`config.mk`:
```
export PLATFORM = asap7
export DESIGN_NAME = pong_score_keeper_flat
export DESIGN_NICKNAME = d
export VERILOG_FILES = /design/src/rtl/pong_score_keeper_if.sv /design/src/rtl/pong_score_keeper.sv /design/src/flat_wrapper.sv
export SDC_FILE = /design/constraint.sdc
export NUM_CORES = 1
export LEC_CHECK = 0
export BUFFER_PORTS_ARGS = -buffer_cell BUFx2_ASAP7_75t_R
export CAP_MARGIN = 0
export CORE_MARGIN = 1
export CORE_UTILIZATION = 38
export CORNER = BC
export DETAILED_ROUTE_END_ITERATION = 16
export PLACE_DENSITY = 0.54
export SLEW_MARGIN = 25
export SYNTH_ARGS = -nofsm -noshare
export SYNTH_HDL_FRONTEND = slang
export SYNTH_SLANG_ARGS = --single-unit
```
`constraint.sdc`:
```
# times in ps, capacitances in fF
create_clock -name clk -period 280 [get_ports clk]
set_input_delay 56 -clock clk [delete_from_list [all_inputs] [get_ports clk]]
set_output_delay 56 -clock clk [all_outputs]
set_load 0.5 [all_outputs]
```
`src/rtl/pong_score_keeper_if.sv`:
```
// rtl/pong_score_keeper_if.sv - goal/start inputs and score/control outputs of the score keeper
interface pong_score_keeper_if;
  logic       start;
  logic       left_goal;
  logic       right_goal;
  logic [3:0] rightPlayerScore;
  logic [3:0] leftPlayerScore;
  logic       ball_hold;
  logic       serve_dir;
  logic       game_over;
  logic       winner;

  modport master (
    output start, left_goal, right_goal,
    input  rightPlayerScore, leftPlayerScore, ball_hold, serve_dir, game_over, winner
  );

  modport slave (
    input  start, left_goal, right_goal,
    output rightPlayerScore, leftPlayerScore, ball_hold, serve_dir, game_over, winner
  );
endinterface

```
`src/rtl/pong_score_keeper.sv`:
```
// rtl/pong_score_keeper.sv - pong match sequencer: goal edges to scores, serve hold and game over
module pong_score_keeper #(
  parameter int WIN_SCORE   = 7,
  parameter int HOLD_CYCLES = 100_000_000
) (
  input logic                clk,
  input logic                reset,
  pong_score_keeper_if.slave bus
);
  localparam int CW = $clog2(HOLD_CYCLES + 1);

  typedef enum logic [1:0] {IDLE, PLAY, HOLD, GAME_OVER} state_e;

  state_e          state_q, state_d;
  logic [3:0]      left_score_q, left_score_d;
  logic [3:0]      right_score_q, right_score_d;
  logic            ball_hold_q, ball_hold_d;
  logic            serve_dir_q, serve_dir_d;
  logic            game_over_q, game_over_d;
  logic            winner_q, winner_d;
  logic [CW-1:0]   hold_cnt_q, hold_cnt_d;
  logic            left_goal_q, right_goal_q;

  logic            left_edge, right_edge;
  logic [3:0]      left_inc, right_inc;

  function automatic logic [3:0] sat_inc(input logic [3:0] s);
    return (s >= 4'd9) ? 4'd9 : s + 4'd1;
  endfunction

  assign left_edge  = bus.left_goal  & ~left_goal_q;
  assign right_edge = bus.right_goal & ~right_goal_q;
  assign left_inc   = sat_inc(left_score_q);
  assign right_inc  = sat_inc(right_score_q);

  always_comb begin
    state_d       = state_q;
    left_score_d  = left_score_q;
    right_score_d = right_score_q;
    serve_dir_d   = serve_dir_q;
    winner_d      = winner_q;
    hold_cnt_d    = hold_cnt_q;

    case (state_q)
      IDLE: begin
        if (bus.start) begin
          left_score_d  = 4'd0;
          right_score_d = 4'd0;
          state_d       = PLAY;
        end
      end
      PLAY: begin
        // A simultaneous double goal is ambiguous, so neither side scores.
        if (left_edge && !right_edge) begin
          right_score_d = right_inc;
          serve_dir_d   = 1'b0;
          if (right_inc == 4'(WIN_SCORE)) begin
            winner_d = 1'b1;
            state_d  = GAME_OVER;
          end else begin
            hold_cnt_d = CW'(HOLD_CYCLES - 1);
            state_d    = HOLD;
          end
        end else if (right_edge && !left_edge) begin
          left_score_d = left_inc;
          serve_dir_d  = 1'b1;
          if (left_inc == 4'(WIN_SCORE)) begin
            winner_d = 1'b0;
            state_d  = GAME_OVER;
          end else begin
            hold_cnt_d = CW'(HOLD_CYCLES - 1);
            state_d    = HOLD;
          end
        end
      end
      HOLD: begin
        if (hold_cnt_q == '0) begin
          state_d = PLAY;
        end else begin
          hold_cnt_d = hold_cnt_q - 1'b1;
        end
      end
      GAME_OVER: begin
        if (bus.start) begin
          left_score_d  = 4'd0;
          right_score_d = 4'd0;
          winner_d      = 1'b0;
          serve_dir_d   = 1'b0;
          state_d       = PLAY;
        end
      end
      default: state_d = IDLE;
    endcase

    // Controls are derived from the next state so they are registered alongside it.
    ball_hold_d = (state_d != PLAY);
    game_over_d = (state_d == GAME_OVER);
  end

  always_ff @(posedge clk) begin
    if (reset) begin
      state_q       <= IDLE;
      left_score_q  <= 4'd0;
      right_score_q <= 4'd0;
      ball_hold_q   <= 1'b1;
      serve_dir_q   <= 1'b0;
      game_over_q   <= 1'b0;
      winner_q      <= 1'b0;
      hold_cnt_q    <= '0;
      left_goal_q   <= 1'b0;
      right_goal_q  <= 1'b0;
    end else begin
      state_q       <= state_d;
      left_score_q  <= left_score_d;
      right_score_q <= right_score_d;
      ball_hold_q   <= ball_hold_d;
      serve_dir_q   <= serve_dir_d;
      game_over_q   <= game_over_d;
      winner_q      <= winner_d;
      hold_cnt_q    <= hold_cnt_d;
      left_goal_q   <= bus.left_goal;
      right_goal_q  <= bus.right_goal;
    end
  end

  assign bus.leftPlayerScore  = left_score_q;
  assign bus.rightPlayerScore = right_score_q;
  assign bus.ball_hold        = ball_hold_q;
  assign bus.serve_dir        = serve_dir_q;
  assign bus.game_over        = game_over_q;
  assign bus.winner           = winner_q;
endmodule

```
`src/flat_wrapper.sv`:
```
// flat-port wrapper written by rule: the top's interface ports become plain ports
module pong_score_keeper_flat 
#(
  parameter int WIN_SCORE   = 7,
  parameter int HOLD_CYCLES = 100_000_000
)
  (clk, reset, bus_start, bus_left_goal, bus_right_goal, bus_rightPlayerScore, bus_leftPlayerScore, bus_ball_hold, bus_serve_dir, bus_game_over, bus_winner);
  pong_score_keeper_if bus_i ();
  input logic clk;
  input logic reset;
  input wire logic [$bits(bus_i.start)-1:0] bus_start;
  input wire logic [$bits(bus_i.left_goal)-1:0] bus_left_goal;
  input wire logic [$bits(bus_i.right_goal)-1:0] bus_right_goal;
  output wire logic [$bits(bus_i.rightPlayerScore)-1:0] bus_rightPlayerScore;
  output wire logic [$bits(bus_i.leftPlayerScore)-1:0] bus_leftPlayerScore;
  output wire logic [$bits(bus_i.ball_hold)-1:0] bus_ball_hold;
  output wire logic [$bits(bus_i.serve_dir)-1:0] bus_serve_dir;
  output wire logic [$bits(bus_i.game_over)-1:0] bus_game_over;
  output wire logic [$bits(bus_i.winner)-1:0] bus_winner;
  assign bus_i.start = bus_start;
  assign bus_i.left_goal = bus_left_goal;
  assign bus_i.right_goal = bus_right_goal;
  assign bus_rightPlayerScore = bus_i.rightPlayerScore;
  assign bus_leftPlayerScore = bus_i.leftPlayerScore;
  assign bus_ball_hold = bus_i.ball_hold;
  assign bus_serve_dir = bus_i.serve_dir;
  assign bus_game_over = bus_i.game_over;
  assign bus_winner = bus_i.winner;
  pong_score_keeper #(.WIN_SCORE(WIN_SCORE), .HOLD_CYCLES(HOLD_CYCLES)) u_core (.clk(clk), .reset(reset), .bus(bus_i));
endmodule
```
==> results.tsv, run 1 <==
metric	value	unit
first-pass GRT wire length	1110	um
Mapped Area	35.7	sq um
final hold violation count	0	
leading area contributor after synthesis	DFFHQNx1	
CP Max Fanout	15	
Synth Flop Type	DFFHQNx1	
Synth Warn #	1	
worst-case clock buffer depth	2	
maximum vdd drop	4.24	mV
Post-CTS Hold Buffers	0	
hold crit path type	input pin to register	
Final Util	0.431	
final wirelength	674	um
full die area	137	sq um
# DRC	0	
Die W	11.7	um
post-synthesis sequential area ratio	0.351	
M3 Routed Length	304	um
Via Count	2526	
First DRT Iteration DRCs	76	
gr usage total	0.0618	
Final Max Tran Viols	0	
RSZ-0062 raised after global routing	no	
final period utilization	0.839	
CTS resizes	0	
r2r startpoint	u_core.hold_cnt_q[1]	
Post-Syn Instances	280	
Critical Path End Type	register	
fillcell total	450	
DPL Wire Length	481	um
IO Pins	17	
synth unique cells	34	
Clk Latency, worst-skew pair	41	ps
Worst R2R Path Depth	7	
crit start category	register	
LEAKAGE	24.6	nW
ratio of cells with drive above 1 in the final layout	0.329	
Root Driver	BUFx2	
GR Overflow Total	0	
Clock Sinks	43	
WL/cell	1.82	um
Max Freq	4.26	GHz
Num CTS Buffers	5	
largest net degree at the start of global routing	25	
max_cap viols	0	
final setup fails	0	
Hold Startpoint	bus_left_goal	
synthesis-to-layout area growth	10.3	%
worst-margin pin slew	123	ps
FFs w/ async S/R, synth	0	
top cell type's share of synthesized area	0.351	
status	completed	
CTS H-tree lvls	2	
CP required	321	ps
Hold EP	u_core.left_goal_q	
CP Class	register to register	
synthesized net count	285	
Die H	11.7	um
Synth area leaders	DFFHQNx1, AOI21x1, OA21x2	
slew margin rel.	0.614	
core area	91.3	sq um
CTS tree	done	
vias in the first global route	2330	
Layout Skew	4.12	ps
starting density of the core	0.391	
Post-CTS Setup Bufs	0	
register bit count reported by yosys	43	
Reg clk slew, reported paths	31	ps
vias per cell	6.81	
most frequent cells in the layout	DFFHQNx1, INVx1, AND2x2, BUFx2, AOI21x1	
hold depth	2	
FP Rows	35	
pwr dens	18200	mW/mm^2
Setup TNS	0	ps
Worst R2R End	u_core.hold_cnt_q[20]	
Avg Cell Area, Syn	0.128	sq um
M4 wire length	30	um
fin crit period	235	ps
Port Buf Inserts	16	
drt first pass iters	4	
GPL Wtd Cong	0.532	
Routed Antenna Nets	0	
nets	305	
diodes inserted	0	
Reg2Reg Setup Slack	45	ps
M2 wire length	327	um
crit path DAT	276	ps
commonest non-fill, non-tap cell in the layout	DFFHQNx1	
-- where the power goes --
group	switching [mW]	internal, mW
clock	0.0793	0.0592
sequential	0.0310	0.272
combinational	0.145	0.129
-- how the worst max path moves through the flow --
stage	to	slack [ps]	startpoint
final	u_core.hold_cnt_q[20]	45	u_core.hold_cnt_q[1]
after CTS	u_core.hold_cnt_q[20]	46	u_core.hold_cnt_q[1]
after detailed placement	u_core.hold_cnt_q[20]	45	u_core.hold_cnt_q[2]
after floorplan	u_core.hold_cnt_q[18]	43	u_core.hold_cnt_q[0]
after global routing	u_core.hold_cnt_q[20]	37	u_core.hold_cnt_q[2]
after global placement	u_core.hold_cnt_q[20]	46	u_core.hold_cnt_q[1]
-- stage by stage --
step	setup slack [ps]	total power [mW]	instance area, sq um	instances	hold slack [ps]
finish	45.0	0.716	39.4	371	25.3
floorplan	43.4	0.559	35.7	280	37.1
global route	37.4	0.739	39.4	371	22.4
global placement	46.3	0.586	38.6	363	38.3
detailed placement	44.5	0.586	38.6	363	38.7
CTS	46.4	0.719	39.4	371	24.2
-- worst max-delay path, cell delays in order, from the launching register on --
cell,delay [ps]
DFFHQNx1,51
AND4x2,39
AND3x2,26
AND4x2,33
NOR2x2,10
AND2x4,22
OA211x2,32
OA21x2,17
-- cell usage after synthesis, drive strengths merged (5+ instances only) --
cell    instances
AO21           16
OA21           19
DFFHQN         43
INV            25
AND3           20
AND2           23
NAND2          19
OR4             5
BUF             9
AOI21          20
NOR2           16
OAI21           5
AND4           13
OA211          13
OR2             5
-- flip-flops by register name, indices dropped and copies added (netlist names) --
name	cells
u_core.right_goal_q	1
u_core.hold_cnt_q	27
u_core.bus.winner	1
u_core.bus.game_over	1
u_core.state_q	2
u_core.left_goal_q	1
u_core.bus.leftPlayerScore	4
u_core.bus.serve_dir	1
u_core.bus.rightPlayerScore	4
u_core.bus.ball_hold	1
-- cell families after synthesis --
kind of cell / synth area share
and+or+nand+nor: 0.299
AOI/OAI and AO/OA: 0.278
DFF: 0.351
buffers and inverters: 0.0543
xor gates and xnor gates: 0.0180
-- area by class of cell --
cell class,count,area [sq um],share of cell area
Clock buffer,7,0.714,0.0181
Timing Repair Buffer,22,1.69,0.0429
Clock inverter,1,0.0729,0.00185
Sequential cell,43,12.5,0.318
Multi-Input combinational cell,203,21.3,0.539
Tap cell,70,2.04,0.0518
Inverter,25,1.09,0.0277
-- per-layer routing --
metal / global-route usage / vias up / part of all wire
M7: 0 / - / 0
M6: 0 / 0 / 0
M5: 0.00974 / 0 / 0.016
M4: 0.0165 / 14 / 0.045
M3: 0.110 / 77 / 0.45
M2: 0.166 / 1388 / 0.49
M1: - / 1047 / -
Power figures use the tool's default switching activity.
==> inputs of run 2 (changes only) <==
==> constraint.sdc (replaced) <==
# times in ps, capacitances in fF
create_clock -name clk -period 220 [get_ports clk]
set_input_delay 44 -clock clk [delete_from_list [all_inputs] [get_ports clk]]
set_output_delay 44 -clock clk [all_outputs]
set_load 0.5 [all_outputs]
==> results.tsv, run 2 (synthesis gave the netlist of run 1 again) <==
metric	value	unit	change
status	completed		
Clk pwr share	0.248		+0.054
CP Max Fanout	5		-10
Sw Ratio	0.325		-0.0314
core area	91.3	sq um	unchanged
# DRC	0		unchanged
Reg clk slew, reported paths	32	ps	about the same
starting density of the core	0.391		unchanged
CP delay by family, top	simple AND/OR/NAND/NOR gates		
Post-CTS Hold Buffers	0		unchanged
sequential power share	0.338		-0.086
vias per cell	6.63		-2.6%
final period utilization	0.978		+0.139
final setup fails	0		unchanged
FP Rows	35		unchanged
cell-internal power	735	uW	+60%
final hold violation count	0		unchanged
GR Overflow Total	0		unchanged
Pwr Total	1.09	mW	+52%
diodes inserted	0		unchanged
Max stage delay cell, worst path	DFFHQNx1		
GPL Wtd Cong	0.553		+3.9%
Num CTS Buffers	5		unchanged
Final Max Tran Viols	0		unchanged
fin crit period	215	ps	-19.8 ps
ratio of cells with drive above 1 in the final layout	0.427		+0.0976
most frequent cells in the layout	BUFx3, DFFHQNx1, INVx1		
worst-case clock buffer depth	2		unchanged
Layout Skew	4.74	ps	+0.616 ps
Routed Antenna Nets	0		unchanged
Clk Latency, worst-skew pair	43	ps	+2 ps
WL/cell	1.69	um	-6.8%
slew margin rel.	0.824		+0.210
Critical Path End Type	register		
Die H	11.7	um	unchanged
max_cap viols	0		unchanged
CP required	254	ps	-67 ps
pwr dens	24600	mW/mm^2	+36%
combinational power share	0.414		+0.032
CP Class	register to register		
Most flops, register	u_core.hold_cnt_q		
synthesis-to-layout area growth	23.7	%	
Critical path buffers and inverters	1		+1
final wirelength	706	um	+4.7%
Via Count	2764		+9.4%
CP Cell Sequence	AND4x2 > NAND3x1 > OR5x1 > NAND2x1 > BUFx3 > AO21x1 > AO21x1 > OA211x2		
largest net degree at the start of global routing	19		-24%
nets	351		+15%
commonest non-fill, non-tap cell in the layout	BUFx3		
Clock Sinks	43		unchanged
critical path's most frequent cell	AO21x1		
Die W	11.7	um	unchanged
Root Driver	BUFx2		
RSZ-0062 raised after global routing	yes		
Reg2Reg Setup Slack	5	ps	-40 ps
DPL Wire Length	545	um	+13%
full die area	137	sq um	unchanged
Psw	354	uW	+39%
vias in the first global route	2540		+9.0%
crit path DAT	249	ps	-26 ps
fillcell total	509		+13%
first-pass GRT wire length	1150	um	+3.9%
crit start category	register		
gr usage total	0.0645		+0.00269
drt first pass iters	3		-1
worst-margin pin slew	56.4	ps	-67.0 ps
hold crit path type	input pin to register		
LEAKAGE	30.5	nW	+24%
IO Pins	17		unchanged
CTS H-tree lvls	2		unchanged
maximum vdd drop	6.02	mV	+42%
max reg flops	27		unchanged
Port Buf Inserts	16		unchanged
slowest stage delay, CP	45	ps	-6 ps
Setup TNS	0	ps	unchanged
Max Freq	4.65	GHz	+9.2%
First DRT Iteration DRCs	49		-36%
CTS tree	done		
-- run 2: cell count changes in the layout (fill, tap and decap cells not counted), sizes merged --
| cell | previous run | this run |
|---|---|---|
| BUF | 29 | 75 |
-- run 2: worst paths after layout --
kind,end,cells past startpoint,start
setup / recovery,u_core.hold_cnt_q[18],8,u_core.hold_cnt_q[3]
hold / removal,u_core.left_goal_q,2,bus_left_goal
setup reg to reg,u_core.hold_cnt_q[18],8,u_core.hold_cnt_q[3]
hold reg to reg,u_core.hold_cnt_q[19],2,u_core.hold_cnt_q[19]
-- run 2: what timing repair did --
| action | 4_1_cts | 5_1_grt |
|---|---|---|
| setup buffers | 1 | 4 |
| endpoints found under the setup margin | 7 | 9 |
| pin swaps | 0 | 8 |
| cloned | 0 | 0 |
| resized for setup | 1 | 2 |
-- run 2: final cells by class --
| cell class | count | area, sq um | area share |
|---|---|---|---|
| flip-flops and latches | 43 | 12.6 | 0.284 |
| clock inverters | 1 | 0.117 | 0.00264 |
| well taps | 70 | 2.04 | 0.0462 |
| clock buffers | 7 | 1.24 | 0.0280 |
| repair buffers | 68 | 5.72 | 0.129 |
| inverters | 25 | 1.09 | 0.0247 |
| multi-input cells | 203 | 21.4 | 0.485 |
-- run 2: metrics by stage --
stage               area, sq um  setup WS (ps)  std cells   util  hold WS [ps]
floorplan                  35.9          -7.74        280      -          37.1
global placement           42.4          -2.07        405  0.464          46.6
detailed placement         42.4          -4.51        405  0.464          46.3
CTS                        43.9           2.76        414  0.481          10.6
global route               44.2          -1.12        417  0.484          9.40
finish                     44.2           4.79        417  0.484          12.3
-- run 2: worst reg2reg max path, delay by kind of cell, from the launching register on --
family,cells,stage delay [ps]
DFF,1,45
AOI/OAI and AO/OA,3,43
and+or+nand+nor,4,104
buffers and inverters,1,16
-- run 2: power groups by stage --
stage	registers, mW	clock network [mW]	logic (mW)
finish	0.368	0.270	0.451
global route	0.370	0.283	0.470
CTS	0.368	0.274	0.444
detailed placement	0.381	0	0.439
global placement	0.381	0	0.437
floorplan	0.393	0	0.323
-- run 2: metal layers --
metal | global-route usage | vias up | routed length (um)
M1 | - | 1139 | -
M2 | 0.165 | 1517 | 332
M3 | 0.119 | 92 | 322
M4 | 0.0168 | 16 | 36
M5 | 0.0140 | 0 | 14
M6 | 0 | 0 | 0
M7 | 0 | - | 0
==> inputs of run 3 (changes only) <==
--- a/config.mk
+++ b/config.mk
@@ -12,6 +12,7 @@
 export CORNER = BC
 export DETAILED_ROUTE_END_ITERATION = 16
 export PLACE_DENSITY = 0.54
+export REMOVE_ABC_BUFFERS = 1
 export SLEW_MARGIN = 25
 export SYNTH_ARGS = -nofsm -noshare
 export SYNTH_HDL_FRONTEND = slang
==> results.tsv, run 3 (synthesis gave the netlist of run 1 again) <==
metric	value	unit	change
status	completed		
hold depth	2		unchanged
hold_ws	13.5	ps	+1.19 ps
WL/cell	1.65	um	-2.6%
largest net degree at the start of global routing	19		unchanged
M2 wire length	327	um	-1.5%
Final Max Tran Viols	0		unchanged
Setup TNS	0	ps	unchanged
LEAKAGE	29.0	nW	-5.0%
Routed Antenna Nets	0		unchanged
ratio of cells with drive above 1 in the final layout	0.413		-0.0130
Final Util	0.469		-0.0153
Reg clk slew, reported paths	30	ps	-2 ps
final wirelength	678	um	-4.0%
PnR worst setup slack	7.59	ps	+2.80 ps
Post-CTS Hold Buffers	0		unchanged
starting density of the core	0.391		unchanged
Via Count	2663		-3.7%
Psw	335	uW	-5.4%
max_cap viols	0		unchanged
core area	91.3	sq um	unchanged
hold crit path type	input pin to register		
max reg flops	27		unchanged
CTS tree	done		
final hold violation count	0		unchanged
worst-case clock buffer depth	2		unchanged
fin crit period	212	ps	-2.80 ps
final setup fails	0		unchanged
most frequent cells in the layout	BUFx3, DFFHQNx1, INVx1		
cell-internal power	611	uW	-17%
Hold Startpoint	bus_left_goal		
crit path DAT	244	ps	-5 ps
Reg2Reg Setup Slack	8	ps	+3 ps
Port Buf Inserts	16		unchanged
first-pass GRT wire length	1140	um	-0.96%
commonest non-fill, non-tap cell in the layout	BUFx3		
GR Overflow Total	0		unchanged
First DRT Iteration DRCs	61		+24%
M4 wire length	31	um	-14%
Clock Sinks	43		unchanged
maximum vdd drop	5.20	mV	-14%
Sw Ratio	0.354		+0.0292
Pwr Total	946	uW	-13%
Worst R2R Path Depth	8		unchanged
Max Freq	4.71	GHz	+1.3%
Root Driver	BUFx2		
DPL Wire Length	508	um	-6.8%
worst-margin pin slew	86.0	ps	+29.6 ps
Clk pwr share	0.145		-0.103
placed instance area	42.3	sq um	-0.34%
Layout Cells excl Fill	411		-1.4%
area occupied by registers	12.5	sq um	-0.12%
CP Max Fanout	13		+8
Num CTS Buffers	5		unchanged
drt first pass iters	4		+1
CP required	252	ps	-2 ps
multi-input logic area	21.3	sq um	-0.75%
Final Cell Area	42.8	sq um	-3.2%
Critical Path End Type	register		
full die area	137	sq um	unchanged
combinational power share	0.468		+0.054
gr usage total	0.0633		-0.00111
CTS H-tree lvls	2		unchanged
Clk Latency, worst-skew pair	41	ps	-2 ps
Die H	11.7	um	unchanged
Crit. Startpoint	u_core.hold_cnt_q[14]		
placed cell count	404		-0.25%
pwr dens	22100	mW/mm^2	-10%
IO Pins	17		unchanged
Most flops, register	u_core.hold_cnt_q		
dpl ws	5.56	ps	+10.1 ps
sequential power share	0.387		+0.049
# DRC	0		unchanged
fillcell total	504		-0.98%
slew margin rel.	0.731		-0.0925
nets	346		-1.4%
GPL Wtd Cong	0.524		-5.3%
synthesis-to-layout area growth	19.8	%	
vias in the first global route	2503		-1.5%
Layout Skew	4.36	ps	-0.372 ps
RSZ-0062 raised after global routing	no		
Post-CTS Setup Bufs	0		-1
final period utilization	0.966		-0.0127
FP Rows	35		unchanged
vias per cell	6.48		-2.2%
Worst R2R End	u_core.hold_cnt_q[12]		
r2r startpoint	u_core.hold_cnt_q[14]		
Die W	11.7	um	unchanged
M3 Routed Length	300	um	-6.8%
CP Class	register to register		
crit start category	register		
diodes inserted	0		unchanged
Hold EP	u_core.left_goal_q		
-- run 3: power by group through the flow --
stage	sequential [mW]	clock (mW)	combinational [mW]
2_1_floorplan	0.397	0	0.300
3_3_place_gp	0.378	0	0.442
3_5_place_dp	0.378	0	0.441
4_1_cts	0.367	0.140	0.442
5_1_grt	0.369	0.147	0.462
6_report	0.366	0.137	0.442
-- run 3: layout make-up --
cell class / instances / area share
Clock buffer: 6 / 0.0102
Multi-Input combinational cell: 203 / 0.497
Tap cell: 70 / 0.0477
Timing Repair Buffer: 63 / 0.125
Clock inverter: 1 / 0.00170
Inverter: 25 / 0.0255
Sequential cell: 43 / 0.293
-- run 3: worst max-delay path: stages, from the launching register on --
cell,delay (ps)
DFFHQNx1,43
AND4x2,34
AND2x2,20
AND4x2,33
NOR2x2,10
AND2x4,21
BUFx6f,17
AOI21x1,7
OA21x2,15
-- run 3: worst max path at each step --
stage / end / slack (ps) / depth (start not counted)
6_report: u_core.hold_cnt_q[12] / 8 / 8
5_1_grt: u_core.hold_cnt_q[12] / 0.9 / 8
4_1_cts: u_core.hold_cnt_q[12] / 6 / 8
3_5_place_dp: u_core.hold_cnt_q[12] / 6 / 8
3_3_place_gp: u_core.hold_cnt_q[5] / 6 / 7
2_1_floorplan: u_core.bus.rightPlayerScore[2] / -35 / 7
-- run 3: timing repair --
item / in CTS / in global routing
resized for setup: 0 / 2
endpoints found under the setup margin: 0 / 2
hold endpoints to repair: 0 / 0
-- run 3: metal layers --
| metal | share of wire | vias to the layer above | GRT usage |
|---|---|---|---|
| M6 | 0 | 0 | 0 |
| M5 | 0.027 | 0 | 0.0146 |
| M3 | 0.44 | 86 | 0.115 |
| M2 | 0.48 | 1432 | 0.166 |
| M7 | 0 | - | 0 |
| M1 | - | 1128 | - |
| M4 | 0.046 | 17 | 0.0144 |
